File: config.mk
export PLATFORM = asap7
export DESIGN_NAME = lsu_mem_initiator
export DESIGN_NICKNAME = d
export VERILOG_FILES = /design/src/rtl/lsu_defs.sv /design/src/rtl/lsu_align.sv /design/src/rtl/lsu_mem_initiator.sv
export SDC_FILE = /design/constraint.sdc
export NUM_CORES = 1
export LEC_CHECK = 0
export ABC_AREA = 1
export BUFFER_PORTS_ARGS = -buffer_cell BUFx2_ASAP7_75t_R
export CAP_MARGIN = 20
export CORE_MARGIN = 2
export CORE_UTILIZATION = 45
export CORNER = WC
export DETAILED_ROUTE_END_ITERATION = 12
export GPL_ROUTABILITY_DRIVEN = 0
export HOLD_SLACK_MARGIN = 2.0
export PLACE_DENSITY = 0.7
export SYNTH_ARGS = -nofsm -noshare
export SYNTH_HDL_FRONTEND = slang
export SYNTH_SLANG_ARGS = --single-unit
export TNS_END_PERCENT = 5
File: constraint.sdc
# times in ps, capacitances in fF
create_clock -name clk -period 1200 [get_ports clk]
set_input_delay 60 -clock clk [delete_from_list [all_inputs] [get_ports clk]]
set_output_delay 60 -clock clk [all_outputs]
set_load 1 [all_outputs]
File: src/rtl/lsu_defs.sv
// Shared definitions for the load/store initiator.
//   - RV32 funct3 width/sign encodings (shared by loads and stores).
//   - FSM state encoding for lsu_mem_initiator.
//   - f3_legal: which funct3 values are accepted for a load or a store.
package lsu_defs;

  localparam logic [2:0] F3_B  = 3'b000;
  localparam logic [2:0] F3_H  = 3'b001;
  localparam logic [2:0] F3_W  = 3'b010;
  localparam logic [2:0] F3_BU = 3'b100;
  localparam logic [2:0] F3_HU = 3'b101;

  typedef enum logic [1:0] {
    IDLE   = 2'd0,
    ACCESS = 2'd1,
    RESP   = 2'd2
  } lsu_state_e;

  // Stores only have SB/SH/SW; loads additionally have LBU/LHU.
  function automatic logic f3_legal(input logic is_write, input logic [2:0] f3);
    if (is_write) return (f3 == F3_B) || (f3 == F3_H) || (f3 == F3_W);
    return (f3 == F3_B) || (f3 == F3_H) || (f3 == F3_W) ||
           (f3 == F3_BU) || (f3 == F3_HU);
  endfunction

endpackage

File: src/rtl/lsu_align.sv
// Combinational lane logic for the load/store initiator.
// Ports:
//   funct3     in   RV32 funct3 of the access
//   addr_lo    in   byte address bits [1:0]
//   old_word   in   current memory word (read side)
//   store_data in   core store data
//   store_word out  old_word with the addressed lane replaced (full word for SW)
//   load_value out  addressed lane, sign/zero-extended to 32 bits
//   misaligned out  halfword with addr[0] set, or word with addr[1:0] nonzero
// Lane selection always truncates to natural alignment; whether misalignment
// is an error is decided by the caller.
module lsu_align
  import lsu_defs::*;
(
  input  logic [2:0]  funct3,
  input  logic [1:0]  addr_lo,
  input  logic [31:0] old_word,
  input  logic [31:0] store_data,
  output logic [31:0] store_word,
  output logic [31:0] load_value,
  output logic        misaligned
);

  logic [7:0]  ld_byte;
  logic [15:0] ld_half;

  always_comb begin
    ld_byte = old_word[{addr_lo, 3'b000} +: 8];
    ld_half = old_word[{addr_lo[1], 4'b0000} +: 16];

    store_word = old_word;
    load_value = '0;
    misaligned = 1'b0;

    case (funct3)
      F3_B: begin
        store_word[{addr_lo, 3'b000} +: 8] = store_data[7:0];
        load_value = {{24{ld_byte[7]}}, ld_byte};
      end
      F3_H: begin
        store_word[{addr_lo[1], 4'b0000} +: 16] = store_data[15:0];
        load_value = {{16{ld_half[15]}}, ld_half};
        misaligned = addr_lo[0];
      end
      F3_W: begin
        store_word = store_data;
        load_value = old_word;
        misaligned = |addr_lo;
      end
      F3_BU: load_value = {24'h0, ld_byte};
      F3_HU: begin
        load_value = {16'h0, ld_half};
        misaligned = addr_lo[0];
      end
      default: ;
    endcase
  end

endmodule

File: src/rtl/lsu_mem_initiator.sv
// Load/store initiator between the RV32 execute stage and a word-addressed
// data memory with combinational read.  One request per 3 cycles:
// accept (IDLE) -> ACCESS (memory read / write strobe) -> RESP (result pulse).
// Sub-word stores read-merge-write the whole word inside ACCESS.
// Ports:
//   clk, rst_n                 clock, async active-low reset
//   req_valid/req_ready        request handshake (ready only in IDLE)
//   req_write, req_funct3      store/load select, RV32 funct3
//   req_addr, req_wdata        byte address, store data
//   resp_valid                 one-cycle completion pulse
//   resp_rdata, resp_err       load result (0 for stores), illegal/misaligned
//   mem_addr                   word index {2'b00, addr[N-1:2]}
//   mem_write_enable/_data     write strobe and full word
//   mem_read_data              combinational read of mem_addr
// Build option: LSU_MISALIGN_TRAP_EN turns misaligned H/W accesses into
// errors (no write, rdata 0); otherwise low address bits are truncated.
module lsu_mem_initiator
  import lsu_defs::*;
#(
  parameter int N           = 32,
  parameter int WORD_ADDR_W = 10
) (
  input  logic         clk,
  input  logic         rst_n,
  input  logic         req_valid,
  output logic         req_ready,
  input  logic         req_write,
  input  logic [2:0]   req_funct3,
  input  logic [N-1:0] req_addr,
  input  logic [N-1:0] req_wdata,
  output logic         resp_valid,
  output logic [N-1:0] resp_rdata,
  output logic         resp_err,
  output logic [N-1:0] mem_addr,
  output logic         mem_write_enable,
  output logic [N-1:0] mem_write_data,
  input  logic [N-1:0] mem_read_data
);

  lsu_state_e state, state_nx;

  logic         write_q;
  logic [2:0]   f3_q;
  logic [N-1:0] addr_q;
  logic [N-1:0] wdata_q;

  logic [N-1:0] store_word;
  logic [N-1:0] load_value;
  logic         misaligned;
  logic         legal;
  logic         trap;
  logic         do_write;

  // Addresses beyond the memory alias silently; this flag is informational.
  logic         addr_aliased_unused;

  lsu_align u_align (
    .funct3     (f3_q),
    .addr_lo    (addr_q[1:0]),
    .old_word   (mem_read_data),
    .store_data (wdata_q),
    .store_word (store_word),
    .load_value (load_value),
    .misaligned (misaligned)
  );

`ifdef LSU_MISALIGN_TRAP_EN
  assign trap                = misaligned;
  assign addr_aliased_unused = |addr_q[N-1:WORD_ADDR_W+2];
`else
  assign trap                = 1'b0;
  assign addr_aliased_unused = (|addr_q[N-1:WORD_ADDR_W+2]) | misaligned;
`endif

  assign legal    = f3_legal(write_q, f3_q);
  assign do_write = write_q & legal & ~trap;
  assign mem_addr = {2'b00, addr_q[N-1:2]};

  always_ff @(posedge clk or negedge rst_n) begin
    if (!rst_n) state <= IDLE;
    else        state <= state_nx;
  end

  always_comb begin
    state_nx = state;
    case (state)
      IDLE:    if (req_valid) state_nx = ACCESS;
      ACCESS:  state_nx = RESP;
      RESP:    state_nx = IDLE;
      default: state_nx = IDLE;
    endcase
  end

  // Write strobe is decoded from the state register, so an async reset
  // during ACCESS removes it immediately.
  always_comb begin
    req_ready        = 1'b0;
    resp_valid       = 1'b0;
    mem_write_enable = 1'b0;
    mem_write_data   = '0;
    case (state)
      IDLE:   req_ready = 1'b1;
      ACCESS: begin
        mem_write_enable = do_write;
        mem_write_data   = do_write ? store_word : '0;
      end
      RESP:   resp_valid = 1'b1;
      default: ;
    endcase
  end

  always_ff @(posedge clk or negedge rst_n) begin
    if (!rst_n) begin
      write_q    <= 1'b0;
      f3_q       <= '0;
      addr_q     <= '0;
      wdata_q    <= '0;
      resp_rdata <= '0;
      resp_err   <= 1'b0;
    end else begin
      if (state == IDLE && req_valid) begin
        write_q <= req_write;
        f3_q    <= req_funct3;
        addr_q  <= req_addr;
        wdata_q <= req_wdata;
      end
      if (state == ACCESS) begin
        resp_rdata <= (!write_q && legal && !trap) ? load_value : '0;
        resp_err   <= ~legal | trap;
      end
    end
  end

endmodule

# After elaboration in Yosys (flattened, before gate mapping)
# Cells that the tools add are included.
# classes
n_div,0
shifts,6
n_lt_le_gt_ge,0
multipliers,0
reduce_logical,9
eq_ne,7
n_addsub,2
bitwise_logic,2
muxes,15
# op_table
cell,n
32-bit one-hot mux with 5 select lines,1
32-bit two-way mux,3
32-bit one-hot mux with 3 select lines,1
32-bit bitwise mux,2
"16-bit by 7-bit variable shift with 32-bit output, first input constant",1
"8-bit by 7-bit variable shift with 32-bit output, first input constant",1
16-bit by 7-bit indexed part select with 32-bit output,1
32-bit by 6-bit indexed part select with 16-bit output,1
32-bit by 6-bit indexed part select with 8-bit output,1
8-bit by 7-bit indexed part select with 32-bit output,1
5-bit negator with 7-bit output,2
"3-bit == test, second input constant",2
1-bit two-way mux,6
1-bit logical OR,4
2-bit one-hot mux with 2 select lines,1
"3-bit by 1-bit == test with 1-bit output, second input constant",1
"3-bit by 2-bit == test with 1-bit output, second input constant",1
3-bit logical NOT,1
"2-bit by 1-bit == test with 1-bit output, second input constant",1
"2-bit == test, second input constant",1
1-bit logical AND,2
2-bit logical NOT,1
2-bit two-way mux,1
"2-bit inequality test, second input constant",1
other kinds (3),3
# word_totals
mem_bits_rw,0
memories,0
regBits,103
latch_bits,0
mem_bits_ro,0
output_inout_bits,100

# Depth between registers and ports, before layout
# Gate-level depths: netlist of run 1.
# depth
depth_word,9
ltp_mapped,9
mapped_depth_nobuf,6

# Modules after synthesis
# A second synthesis of run 1 with hierarchy kept.
# unflattened
cells_unflattened,1095
area_unflattened_um2,130.126
# modules_own_cells
module,seq_area_each_um2,instances,area_per_inst_um2,cells_per_inst
lsu_mem_initiator,39.045,1,85.847,661
lsu_align,0.000,1,44.279,434

# Worst setup path after synthesis of run 1
# OpenSTA, ideal clock, no wires.
# synth_timing
kind,reg2out
startpoint,reg f3_q[1]
endpoint,out mem_write_data[8]
slack_ps,770.2
required_time_ps,1140.0
arrival_ps,369.8
n_path_buf,2
stages_incl_launch_ff,8
path_cell_list,DFFASRHQNx1 -> INVx2 -> NOR3x1 -> AO21x1 -> BUFx3 -> BUFx6f -> NAND2x1 -> AOI21x1
# synth_between
elab_chain_cells,9
elab_cells_between_ends,15
classes_between,eq/ne: 4; mux: 5; bitwise: 1; reduce/logical: 5
# synth_lines
item,line_no,text
"start, declared",lsu_mem_initiator.sv:43,logic [2:0] f3_q;
"start signal, assigned",lsu_mem_initiator.sv:123,f3_q <= req_funct3;
3-bit by 1-bit == test with 1-bit output or 3-bit logical NOT (tied branches),-,
1-bit logical OR (2 in a row),"lsu_defs.sv:21, lsu_defs.sv:22",
1-bit logical OR,lsu_defs.sv:22,return (f3 == F3_B) || (f3 == F3_H) || (f3 == F3_W) ||
1-bit logical OR,lsu_defs.sv:23,(f3 == F3_BU) || (f3 == F3_HU);
1-bit two-way mux,lsu_defs.sv:22,
1-bit AND,lsu_mem_initiator.sv:76,assign do_write = write_q & legal & ~trap;
32-bit two-way mux *,lsu_mem_initiator.sv:105,mem_write_data = do_write ? store_word : '0;
32-bit two-way mux *,lsu_mem_initiator.sv:101,case (state)
"end, declared",lsu_mem_initiator.sv:36,"output logic [N-1:0] mem_write_data,"
# Mark *: on every way between the ends. The rest lies on a longest branch, timed or not. The select of a mux whose other input is x is not followed.

# Final worst setup path of run 1
# layout_timing
startpoint,reg f3_q[2]
endpoint,out mem_write_data[9]
# Same word-level chain as after synthesis.

==> flow_metrics.py, run 1 <==
metrics = {
    "clock_network": {
        "cts_inserted_buffers": 9,
        "cts_setup_buffers": 0,
        "cts_max_path_buffers": 2,
        "holdBufCountCts": 122,
        "cts_max_level": 3,
        "tritoncts": "done",
        "ctsRootBufferMaster": "BUFx4_ASAP7_75t_R",
        "cts_num_sinks": 103,
        "ctsResizeCount": 0,
        "clk_transition_reported_paths_ps": 54,
        "clk-insertion-delay-late_ps": 105,
    },
    "placement": {
        "dpl-instance-area_um2": 128,
        "dp_worst_setup_slack_ps": 507,
        "port_buffers": 200,
        "hpwlAfterDp_um": 2270,
    },
    "status": {
        "outcome": "completed",
    },
    "timing": {
        "total_of_endpoints_with_negative_setup_slack_in_the_final_report": 0,
        "maxClockFrequency_mhz": 1220,
        "hold_vio_cnt_final": 0,
        "setup_tns_ps": 0,
        "grt_setup_unrepaired": "false",
        "timing.max_slew.rel_slack": 0.171,
        "timing.final.crit_share": 0.686,
        "fin_skew_ps": 9.15,
        "final-max-slew-violation-count": 0,
        "post-route-min-period_ps": 823,
        "layout_setup_ws_ps": 377,
        "worst_pin_slew_ps": 265,
    },
    "global_route": {
        "grt_pass1_wl_um": 4540,
        "grt_pass1_vias": 8301,
        "grt_start_max_net_pins": 80,
        "grt_remaining_overflow": 0,
        "use_m4": 0.0434,
        "grt.busiest_layer": "M2",
        "grtUsagem3": 0.175,
        "m2_usage": 0.199,
        "track_usage": 0.0907,
    },
    "worst_setup_path": {
        "worst_setup_path_end_kind": "primary output",
        "worstPathArrival_ps": 763,
        "worstPathRequired_ps": 1140,
        "cp_slowest_cell": "DFFASRHQNx1_ASAP7_75t_R",
        "cp_cell_sequence": "NAND2x2, NOR2x2, AO21x1, NAND2x1, AOI21x1, BUFx2",
        "start_kind": "flip-flop",
        "critical-path-max-stage-delay_ps": 183,
        "crit_fanout": 20,
        "path_class": "flip-flop to primary output",
    },
    "floorplanning": {
        "placementRows": 58,
        "die_y_um": 19.8,
        "die_area_um2": 394,
        "floorplan.initialDensity": 0.458,
        "design.portCount": 203,
        "dieWidth_um": 19.8,
        "design.core.area_um2": 247,
    },
    "detailed_routing": {
        "vias": 9250,
        "ant_nets": 0,
        "wl_per_cell_um": 2.12,
        "routed_wirelength_um": 3020,
        "detailedRoute.firstIterationViolations": 257,
        "routed_via_density": 6.49,
        "detail_route.first_pass.iterations": 4,
        "drt_drc_violations_left": 0,
    },
    "power": {
        "pwr_dens_nw_per_um2": 2500,
        "static-leakage-power_nw": 1390,
        "irDropWorstVdd_uv": 1060,
    },
    "synth": {
        "postSynthAreaPerCell_um2": 0.120,
        "synth_top_area_cell": "DFFASRHQNx1_ASAP7_75t_R",
        "synthTopCellsByArea": "DFFASRHQNx1_ASAP7_75t_R, NAND2x1_ASAP7_75t_R, NOR2x1_ASAP7_75t_R, AO21x1_ASAP7_75t_R, OAI21x1_ASAP7_75t_R",
        "post_synth_num_cell_types": 25,
        "ys_seq_area_frac": 0.345,
        "synth_area_um2": 113,
        "synth_largest_type_area_fraction": 0.345,
        "ys_ff_latch": 103,
        "netlist_instances": 941,
        "ys.warnings.count": 1,
    },
    "finish": {
        "multi_input_comb_area_um2": 60.4,
        "design_area_um2": 140,
        "ff_latch_area_um2": 39.0,
        "postLayoutCoreUtil": 0.568,
        "fillCellCount": 1436,
        "synthToLayoutAreaGrowth_pct": 24.2,
        "layout_common_cells": "BUFx2_ASAP7_75t_R, NAND2x1_ASAP7_75t_R, NOR2x1_ASAP7_75t_R",
        "num-nets-final": 1407,
        "final_common_cell": "BUFx2_ASAP7_75t_R",
        "insertedDiodeCount": 0,
        "post_route_cells_drive_above_1_share": 0.333,
    },
    "flow_run": {
        "maxCapViolCount": 0,
    },
    "hold_path": {
        "holdCritPathClass": "input pin to flip-flop",
    },
}
[per-layer routing]
metal	routed length [um]	part of all wire	vias to the layer above
M7	0	0	-
M6	0	0	0
M5	173	0.057	2
M4	401	0.13	133
M3	1390	0.46	625
M2	1060	0.35	4941
M1	-	-	3549
[metrics by stage]
stage,hold slack [ps],cells,power (mW)
floorplan,31.8,1044,0.269
global placement,96.1,1268,0.296
detailed placement,96.5,1268,0.298
CTS,2.15,1406,0.351
global route,4.15,1425,0.366
finish,10.5,1425,0.351
[critical path: cells and delay by family, from the launching register on]
family                 cells  cell delay [ps]
AND/OR/NAND/NOR            3              263
buffers and inverters      1               43
AO/OA/AOI/OAI              2              163
flip-flops                 1              183
[kinds of logic after synthesis]
family | count (synthesis) | synth area share
DFF | 103 | 0.345
AOI/OAI and AO/OA | 255 | 0.235
other | 2 | 0.000774
and+or+nand+nor | 369 | 0.299
buffers and inverters | 212 | 0.120
[synthesized netlist by cell type (all sizes together)]
cell type	instances
OA21	7
AOI21	41
AND3	33
OAI21	65
TIELO	1
DFFASRHQN	103
INV	108
BUF	104
AO21	124
AND2	30
AOI22	18
OR3	9
NAND2	165
NOR2	131
TIEHI	1
NOR3	1
[sequential cells by signal, indices dropped and copies added (netlist names)]
name and flops:
f3_q 3, addr_q 32, write_q 1, wdata_q 32, resp_err 1, state 2, resp_rdata 32
[area by class of cell]
class / count / share of cell area
Clock buffer: 9 / 0.00654
Multi-Input combinational cell: 624 / 0.430
Sequential cell: 103 / 0.278
Tie cell: 105 / 0.0327
Inverter: 108 / 0.0345
Tap cell: 116 / 0.0241
Timing Repair Buffer: 353 / 0.184
Clock inverter: 7 / 0.00956
[power breakdown]
group | internal (mW) | switching (mW)
sequential | 0.0974 | 0.0186
combinational | 0.0794 | 0.105
clock | 0.0155 | 0.0335
total | 0.192 | 0.157
[worst paths after layout]
kind,slack [ps],cells past startpoint,end,startpoint
max in group asynchronous,991,4,wdata_q[20]$_DFFE_PN0P_,rst_n
min,11,5,resp_rdata[1]$_DFFE_PN0P_,mem_read_data[1]
max reg2reg,529,7,resp_rdata[26]$_DFFE_PN0P_,f3_q[2]$_DFFE_PN0P_
min in group asynchronous,15,3,state[0]$_DFFE_PN0P_,rst_n
min reg2reg,103,2,resp_err$_DFFE_PN0P_,resp_err$_DFFE_PN0P_
max,377,6,mem_write_data[9],f3_q[2]$_DFFE_PN0P_
No activity file was read; power rests on OpenSTA's default activity.
==> inputs of run 2 (changes only) <==
==> constraint.sdc (replaced) <==
# times in ps, capacitances in fF
create_clock -name clk -period 862 [get_ports clk]
set_input_delay 43.1 -clock clk [delete_from_list [all_inputs] [get_ports clk]]
set_output_delay 43.1 -clock clk [all_outputs]
set_load 1 [all_outputs]
==> run 2 against run 1 <==
Net effect:
- combinational power rose by 39%
- sequential cell count did not move
- sequential power rose by 41%
- hold slack got worse by 3.0 ps
- sequential share of layout area fell by 0.23 points
==> flow_metrics.py, run 2 (synthesized netlist as in run 1, its figures left out) <==
metrics = {
    "global_route": {
        "m2_usage": 0.205,
        "grt_start_max_net_pins": 69,
        "grt.busiest_layer": "M2",
        "grtUsagem3": 0.177,
        "grt_pass1_wl_um": 4650,
        "track_usage": 0.0923,
        "use_m4": 0.0450,
        "grt_remaining_overflow": 0,
        "grt_pass1_vias": 8572,
    },
    "clock_network": {
        "cts_inserted_buffers": 9,
        "cts_num_sinks": 103,
        "cts_max_path_buffers": 2,
        "cts_setup_buffers": 0,
        "cts_max_level": 3,
        "clk_transition_reported_paths_ps": 52,
        "holdBufCountCts": 153,
        "clk-insertion-delay-late_ps": 102,
        "tritoncts": "done",
        "ctsResizeCount": 0,
        "ctsRootBufferMaster": "BUFx4_ASAP7_75t_R",
    },
    "finish": {
        "insertedDiodeCount": 0,
        "instances_no_fill": 1439,
        "layout_common_cells": "BUFx2_ASAP7_75t_R, NAND2x1_ASAP7_75t_R, NOR2x1_ASAP7_75t_R",
        "largestRegisters": "addr_q x32, resp_rdata x32, wdata_q x32",
        "synthToLayoutAreaGrowth_pct": 25.3,
        "ff_latch_area_um2": 39.0,
        "final_common_cell": "BUFx2_ASAP7_75t_R",
        "multi_input_comb_area_um2": 60.4,
        "num-nets-final": 1421,
        "post_route_cells_drive_above_1_share": 0.340,
        "fillCellCount": 1335,
    },
    "power": {
        "pwr_dens_nw_per_um2": 3440,
        "irDropWorstVdd_uv": 1310,
        "finalPower_mw": 0.487,
        "static-leakage-power_nw": 1400,
    },
    "detailed_routing": {
        "routed_via_density": 6.48,
        "wl_per_cell_um": 2.12,
        "ant_nets": 0,
        "routed_wirelength_um": 3050,
        "wl_m2_um": 1080,
        "drt_drc_violations_left": 0,
        "vias": 9327,
        "m3_wirelength_um": 1400,
        "detail_route.first_pass.iterations": 4,
        "detailroute.wirelength.m4_um": 407,
        "detailedRoute.firstIterationViolations": 248,
    },
    "timing": {
        "maxClockFrequency_mhz": 1260,
        "timing.max_slew.rel_slack": 0.110,
        "final-max-slew-violation-count": 0,
        "worst_pin_slew_ps": 285,
        "total_of_endpoints_with_negative_setup_slack_in_the_final_report": 0,
        "post-route-min-period_ps": 795,
        "hold_vio_cnt_final": 0,
        "setup_tns_ps": 0,
        "timing.final.crit_share": 0.922,
        "fin_skew_ps": 6.95,
        "grt_setup_unrepaired": "false",
    },
    "worst_setup_path": {
        "cp_cell_sequence": "NAND2x2, NOR2x2, AO21x1, NAND2x1, AOI21x1, BUFx2",
        "worst_setup_path_end_kind": "primary output",
        "start_kind": "flip-flop",
        "cp_slowest_cell": "DFFASRHQNx1_ASAP7_75t_R",
        "path_class": "flip-flop to primary output",
        "worstPathArrival_ps": 751,
        "critical-path-max-stage-delay_ps": 185,
        "worstPathRequired_ps": 819,
        "crit_fanout": 19,
        "worstRegToRegCells": 7,
    },
    "placement": {
        "port_buffers": 200,
        "post-place-cells": 1269,
        "hpwlAfterDp_um": 2280,
    },
    "floorplanning": {
        "floorplan.initialDensity": 0.458,
        "die_y_um": 19.8,
        "design.core.area_um2": 247,
        "placementRows": 58,
        "dieWidth_um": 19.8,
        "die_area_um2": 394,
        "design.portCount": 203,
    },
    "hold_path": {
        "holdCritPathClass": "input pin to flip-flop",
        "holdPathStages": 5,
    },
    "flow_run": {
        "maxCapViolCount": 0,
    },
    "status": {
        "outcome": "completed",
    },
}
==> run 2: changes by cell type in the layout (fill, tap and decap cells not counted), sizes merged <==
cell and delta:
BUF +14, CKINVDC +1, INV -1
==> run 2: critical path, delay by kind of cell, from the launching register on <==
kind	cells	cell delay, ps
AND/OR/NAND/NOR	3	253
flip-flops	1	185
AO/OA/AOI/OAI	2	158
buffers and inverters	1	41
==> run 2: worst paths after layout <==
kind                                                start                          to  slack [ps]
worst max-delay path                  f3_q[2]$_DFFE_PN0P_           mem_write_data[0]          67
min in group asynchronous                           rst_n       addr_q[9]$_DFFE_PN0P_          20
worst min-delay path                    mem_read_data[14]  resp_rdata[14]$_DFFE_PN0P_           8
max in group asynchronous                           rst_n      wdata_q[8]$_DFFE_PN0P_         607
worst max register to register        f3_q[2]$_DFFE_PN0P_  resp_rdata[17]$_DFFE_PN0P_         189
worst min register to register  resp_rdata[0]$_DFFE_PN0P_   resp_rdata[0]$_DFFE_PN0P_         105
==> run 2: power by group <==
| part | total, mW | switching (mW) | internal, mW |
|---|---|---|---|
| sequential | 0.163 | 0.0268 | 0.136 |
| clock | 0.0662 | 0.0454 | 0.0207 |
| combinational | 0.258 | 0.147 | 0.111 |
==> run 2: final cells by class <==
| type | instances | share of cell area |
|---|---|---|
| clock buffers | 9 | 0.00649 |
| clock inverters | 7 | 0.0104 |
| inverters | 108 | 0.0342 |
| multi-input cells | 624 | 0.426 |
| flip-flops and latches | 103 | 0.276 |
| well taps | 116 | 0.0239 |
| tie cells | 105 | 0.0324 |
| repair buffers | 367 | 0.190 |
==> run 2: per-stage QoR <==
stage	setup slack [ps]	area [um^2]	util	hold slack [ps]
after detailed placement	193	128	0.518	79.7
after global placement	206	128	0.518	79.1
after CTS	67.8	141	0.573	2.71
after floorplan	449	118	-	14.9
final	67.5	142	0.573	7.51
after global routing	37.1	142	0.573	3.11
==> run 2: metal layers <==
layer	share of wire	vias up
M1	-	3577
M2	0.35	4999
M3	0.46	625
M4	0.13	124
M5	0.054	2
M6	0	0
M7	0	-
==> inputs of run 3 (changes only) <==
--- a/config.mk
+++ b/config.mk
@@ -8,6 +8,7 @@
 export ABC_AREA = 1
 export BUFFER_PORTS_ARGS = -buffer_cell BUFx2_ASAP7_75t_R
 export CAP_MARGIN = 20
+export CORE_ASPECT_RATIO = 0.9
 export CORE_MARGIN = 2
 export CORE_UTILIZATION = 45
 export CORNER = WC
==> run 3 against run 2 <==
Net effect:
- cell area is 1.2% higher
- clock power grew 9.4%
- non-clock buffer count increased by 15
- register-to-register slack better by 42 ps
- core utilization up 0.68 points
- hold slack got worse by 3.6 ps
- sequential power barely moved
- via count rose by 1.1%
- power increased by 1.5%
- combinational power about the same
- sequential cell count unchanged
- critical path depth increased by 1
==> flow_metrics.py, run 3 (synthesized netlist as in run 1, its figures left out) <==
metrics = {
    "global_route": {
        "grt_remaining_overflow": 0,
        "grt_pass1_vias": 8680,
        "grt_pass1_wl_um": 4730,
        "track_usage": 0.0934,
        "grt_start_max_net_pins": 90,
    },
    "finish": {
        "num-nets-final": 1436,
        "layout_common_cells": "BUFx2_ASAP7_75t_R, NAND2x1_ASAP7_75t_R, NOR2x1_ASAP7_75t_R",
        "design_area_um2": 143,
        "synthToLayoutAreaGrowth_pct": 26.8,
        "largestRegisters": "addr_q x32, resp_rdata x32, wdata_q x32",
        "insertedDiodeCount": 0,
        "post_route_cells_drive_above_1_share": 0.348,
        "final_common_cell": "BUFx2_ASAP7_75t_R",
    },
    "timing": {
        "hold_vio_cnt_final": 0,
        "timing.max_slew.rel_slack": 0.168,
        "fin_skew_ps": 11.6,
        "setup_tns_ps": 0,
        "post-route-min-period_ps": 730,
        "final-max-slew-violation-count": 0,
        "grt_setup_unrepaired": "false",
        "total_of_endpoints_with_negative_setup_slack_in_the_final_report": 0,
        "maxClockFrequency_mhz": 1370,
        "timing.final.crit_share": 0.847,
        "worst_pin_slew_ps": 266,
        "layout_setup_ws_ps": 132,
    },
    "clock_network": {
        "clk-insertion-delay-late_ps": 106,
        "cts_max_level": 3,
        "ctsResizeCount": 0,
        "ctsRootBufferMaster": "BUFx4_ASAP7_75t_R",
        "cts_inserted_buffers": 9,
        "clk_transition_reported_paths_ps": 55,
        "cts_num_sinks": 103,
        "tritoncts": "done",
        "cts_max_path_buffers": 2,
    },
    "worst_setup_path": {
        "path_class": "flip-flop to primary output",
        "crit_fanout": 19,
        "worstPathRequired_ps": 819,
        "r2r_setup_slack_ps": 231,
        "worstReg2RegStart": "f3_q[1]$_DFFE_PN0P_",
        "cp-startpoint": "f3_q[2]$_DFFE_PN0P_",
        "endpoint_of_the_lowest_slack_register_to_register_path": "resp_rdata[11]$_DFFE_PN0P_",
        "worstPathArrival_ps": 687,
        "worstRegToRegCells": 7,
        "start_kind": "flip-flop",
        "cp_endpoint": "mem_write_data[6]",
        "worst_setup_path_end_kind": "primary output",
    },
    "detailed_routing": {
        "ant_nets": 0,
        "drt_drc_violations_left": 0,
        "vias": 9433,
        "routed_wirelength_um": 3110,
        "detailedRoute.firstIterationViolations": 307,
        "wl_per_cell_um": 2.15,
        "routed_via_density": 6.51,
        "detail_route.first_pass.iterations": 4,
    },
    "placement": {
        "port_buffers": 200,
        "dp_worst_setup_slack_ps": 251,
        "hpwlAfterDp_um": 2280,
        "dpl-instance-area_um2": 128,
    },
    "power": {
        "pwr_dens_nw_per_um2": 3450,
        "netSwitchingPower_mw": 0.223,
        "pwr-share-comb": 0.527,
        "switching_share": 0.452,
        "power.internal_mw": 0.270,
        "irDropWorstVdd_uv": 1620,
        "portion_of_total_power_attributed_to_sequential_cells": 0.327,
        "clkPwrFrac": 0.146,
        "static-leakage-power_nw": 1420,
    },
    "floorplanning": {
        "die_area_um2": 394,
        "floorplan.initialDensity": 0.458,
        "design.core.area_um2": 247,
        "placementRows": 55,
        "design.portCount": 203,
        "die_y_um": 19.0,
        "dieWidth_um": 20.7,
    },
    "status": {
        "outcome": "completed",
    },
    "flow_run": {
        "maxCapViolCount": 0,
    },
    "hold_path": {
        "holdCritPathClass": "input pin to asynchronous set/reset pin",
    },
}
==> run 3: changes by cell type in the layout (fill, tap and decap cells not counted), sizes merged <==
cell,before,now
INV,112,109
BUF,376,391
CKINVDC,3,6
==> run 3: final cells by class <==
class | count | area [um^2]
clock inverters | 7 | 2.23
well taps | 110 | 3.21
inverters | 108 | 4.84
flip-flops and latches | 103 | 39.0
multi-input cells | 624 | 60.4
fillers | 1372 | 104
tie cells | 105 | 4.59
repair buffers | 382 | 28.1
clock buffers | 9 | 0.919
==> run 3: how the worst min path moves through the flow <==
stage               depth (start not counted)  slack (ps)          from                        end
floorplan                                   0          15         rst_n      addr_q[0]$_DFFE_PN0P_
global placement                            1          75         rst_n  resp_rdata[5]$_DFFE_PN0P_
detailed placement                          1          75         rst_n  resp_rdata[1]$_DFFE_PN0P_
CTS                                         4           3  req_addr[24]     addr_q[24]$_DFFE_PN0P_
global route                                4           2  req_wdata[6]     wdata_q[6]$_DFFE_PN0P_
finish                                      3           4         rst_n  resp_rdata[7]$_DFFE_PN0P_
==> run 3: power groups by stage <==
stage | Combinational (mW) | Clock [mW] | Sequential [mW]
2_1_floorplan | 0.220 | 0 | 0.154
3_3_place_gp | 0.248 | 0 | 0.164
3_5_place_dp | 0.250 | 0 | 0.164
4_1_cts | 0.260 | 0.0735 | 0.161
5_1_grt | 0.275 | 0.0763 | 0.164
6_report | 0.261 | 0.0724 | 0.162
==> run 3: timing repair <==
| action | 4_1_cts | 5_1_grt |
|---|---|---|
| endpoints found under the hold margin | 117 | 11 |
| hold buffers | 154 | 11 |
| setup buffers | 0 | 0 |
| setup endpoints to repair | 0 | 0 |
==> run 3: layer usage <==
metal	routed length, um	vias up	track usage
M4	364	138	0.0352
M7	0	-	0
M2	1110	5034	0.207
M1	-	3607	-
M6	0	0	0
M3	1480	654	0.186
M5	160	0	0.0284
==> run 3: metrics by stage <==
step,utilization,cells,hold WS (ps),power (mW)
final,0.580,1448,3.93,0.495
after global routing,0.580,1448,2.10,0.515
after CTS,0.577,1437,2.91,0.495
after detailed placement,0.519,1267,75.5,0.414
after global placement,0.519,1267,75.2,0.412
after floorplan,-,1044,14.9,0.374
==> run 3: critical path, cell delays in order (launching register included) <==
cell and delay, ps:
DFFASRHQNx1_ASAP7_75t_R 95, BUFx2_ASAP7_75t_R 71, NAND2x2_ASAP7_75t_R 74, NOR2x2_ASAP7_75t_R 87, AO21x1_ASAP7_75t_R 128, NAND2x1_ASAP7_75t_R 51
AOI21x1_ASAP7_75t_R 25, BUFx2_ASAP7_75t_R 43
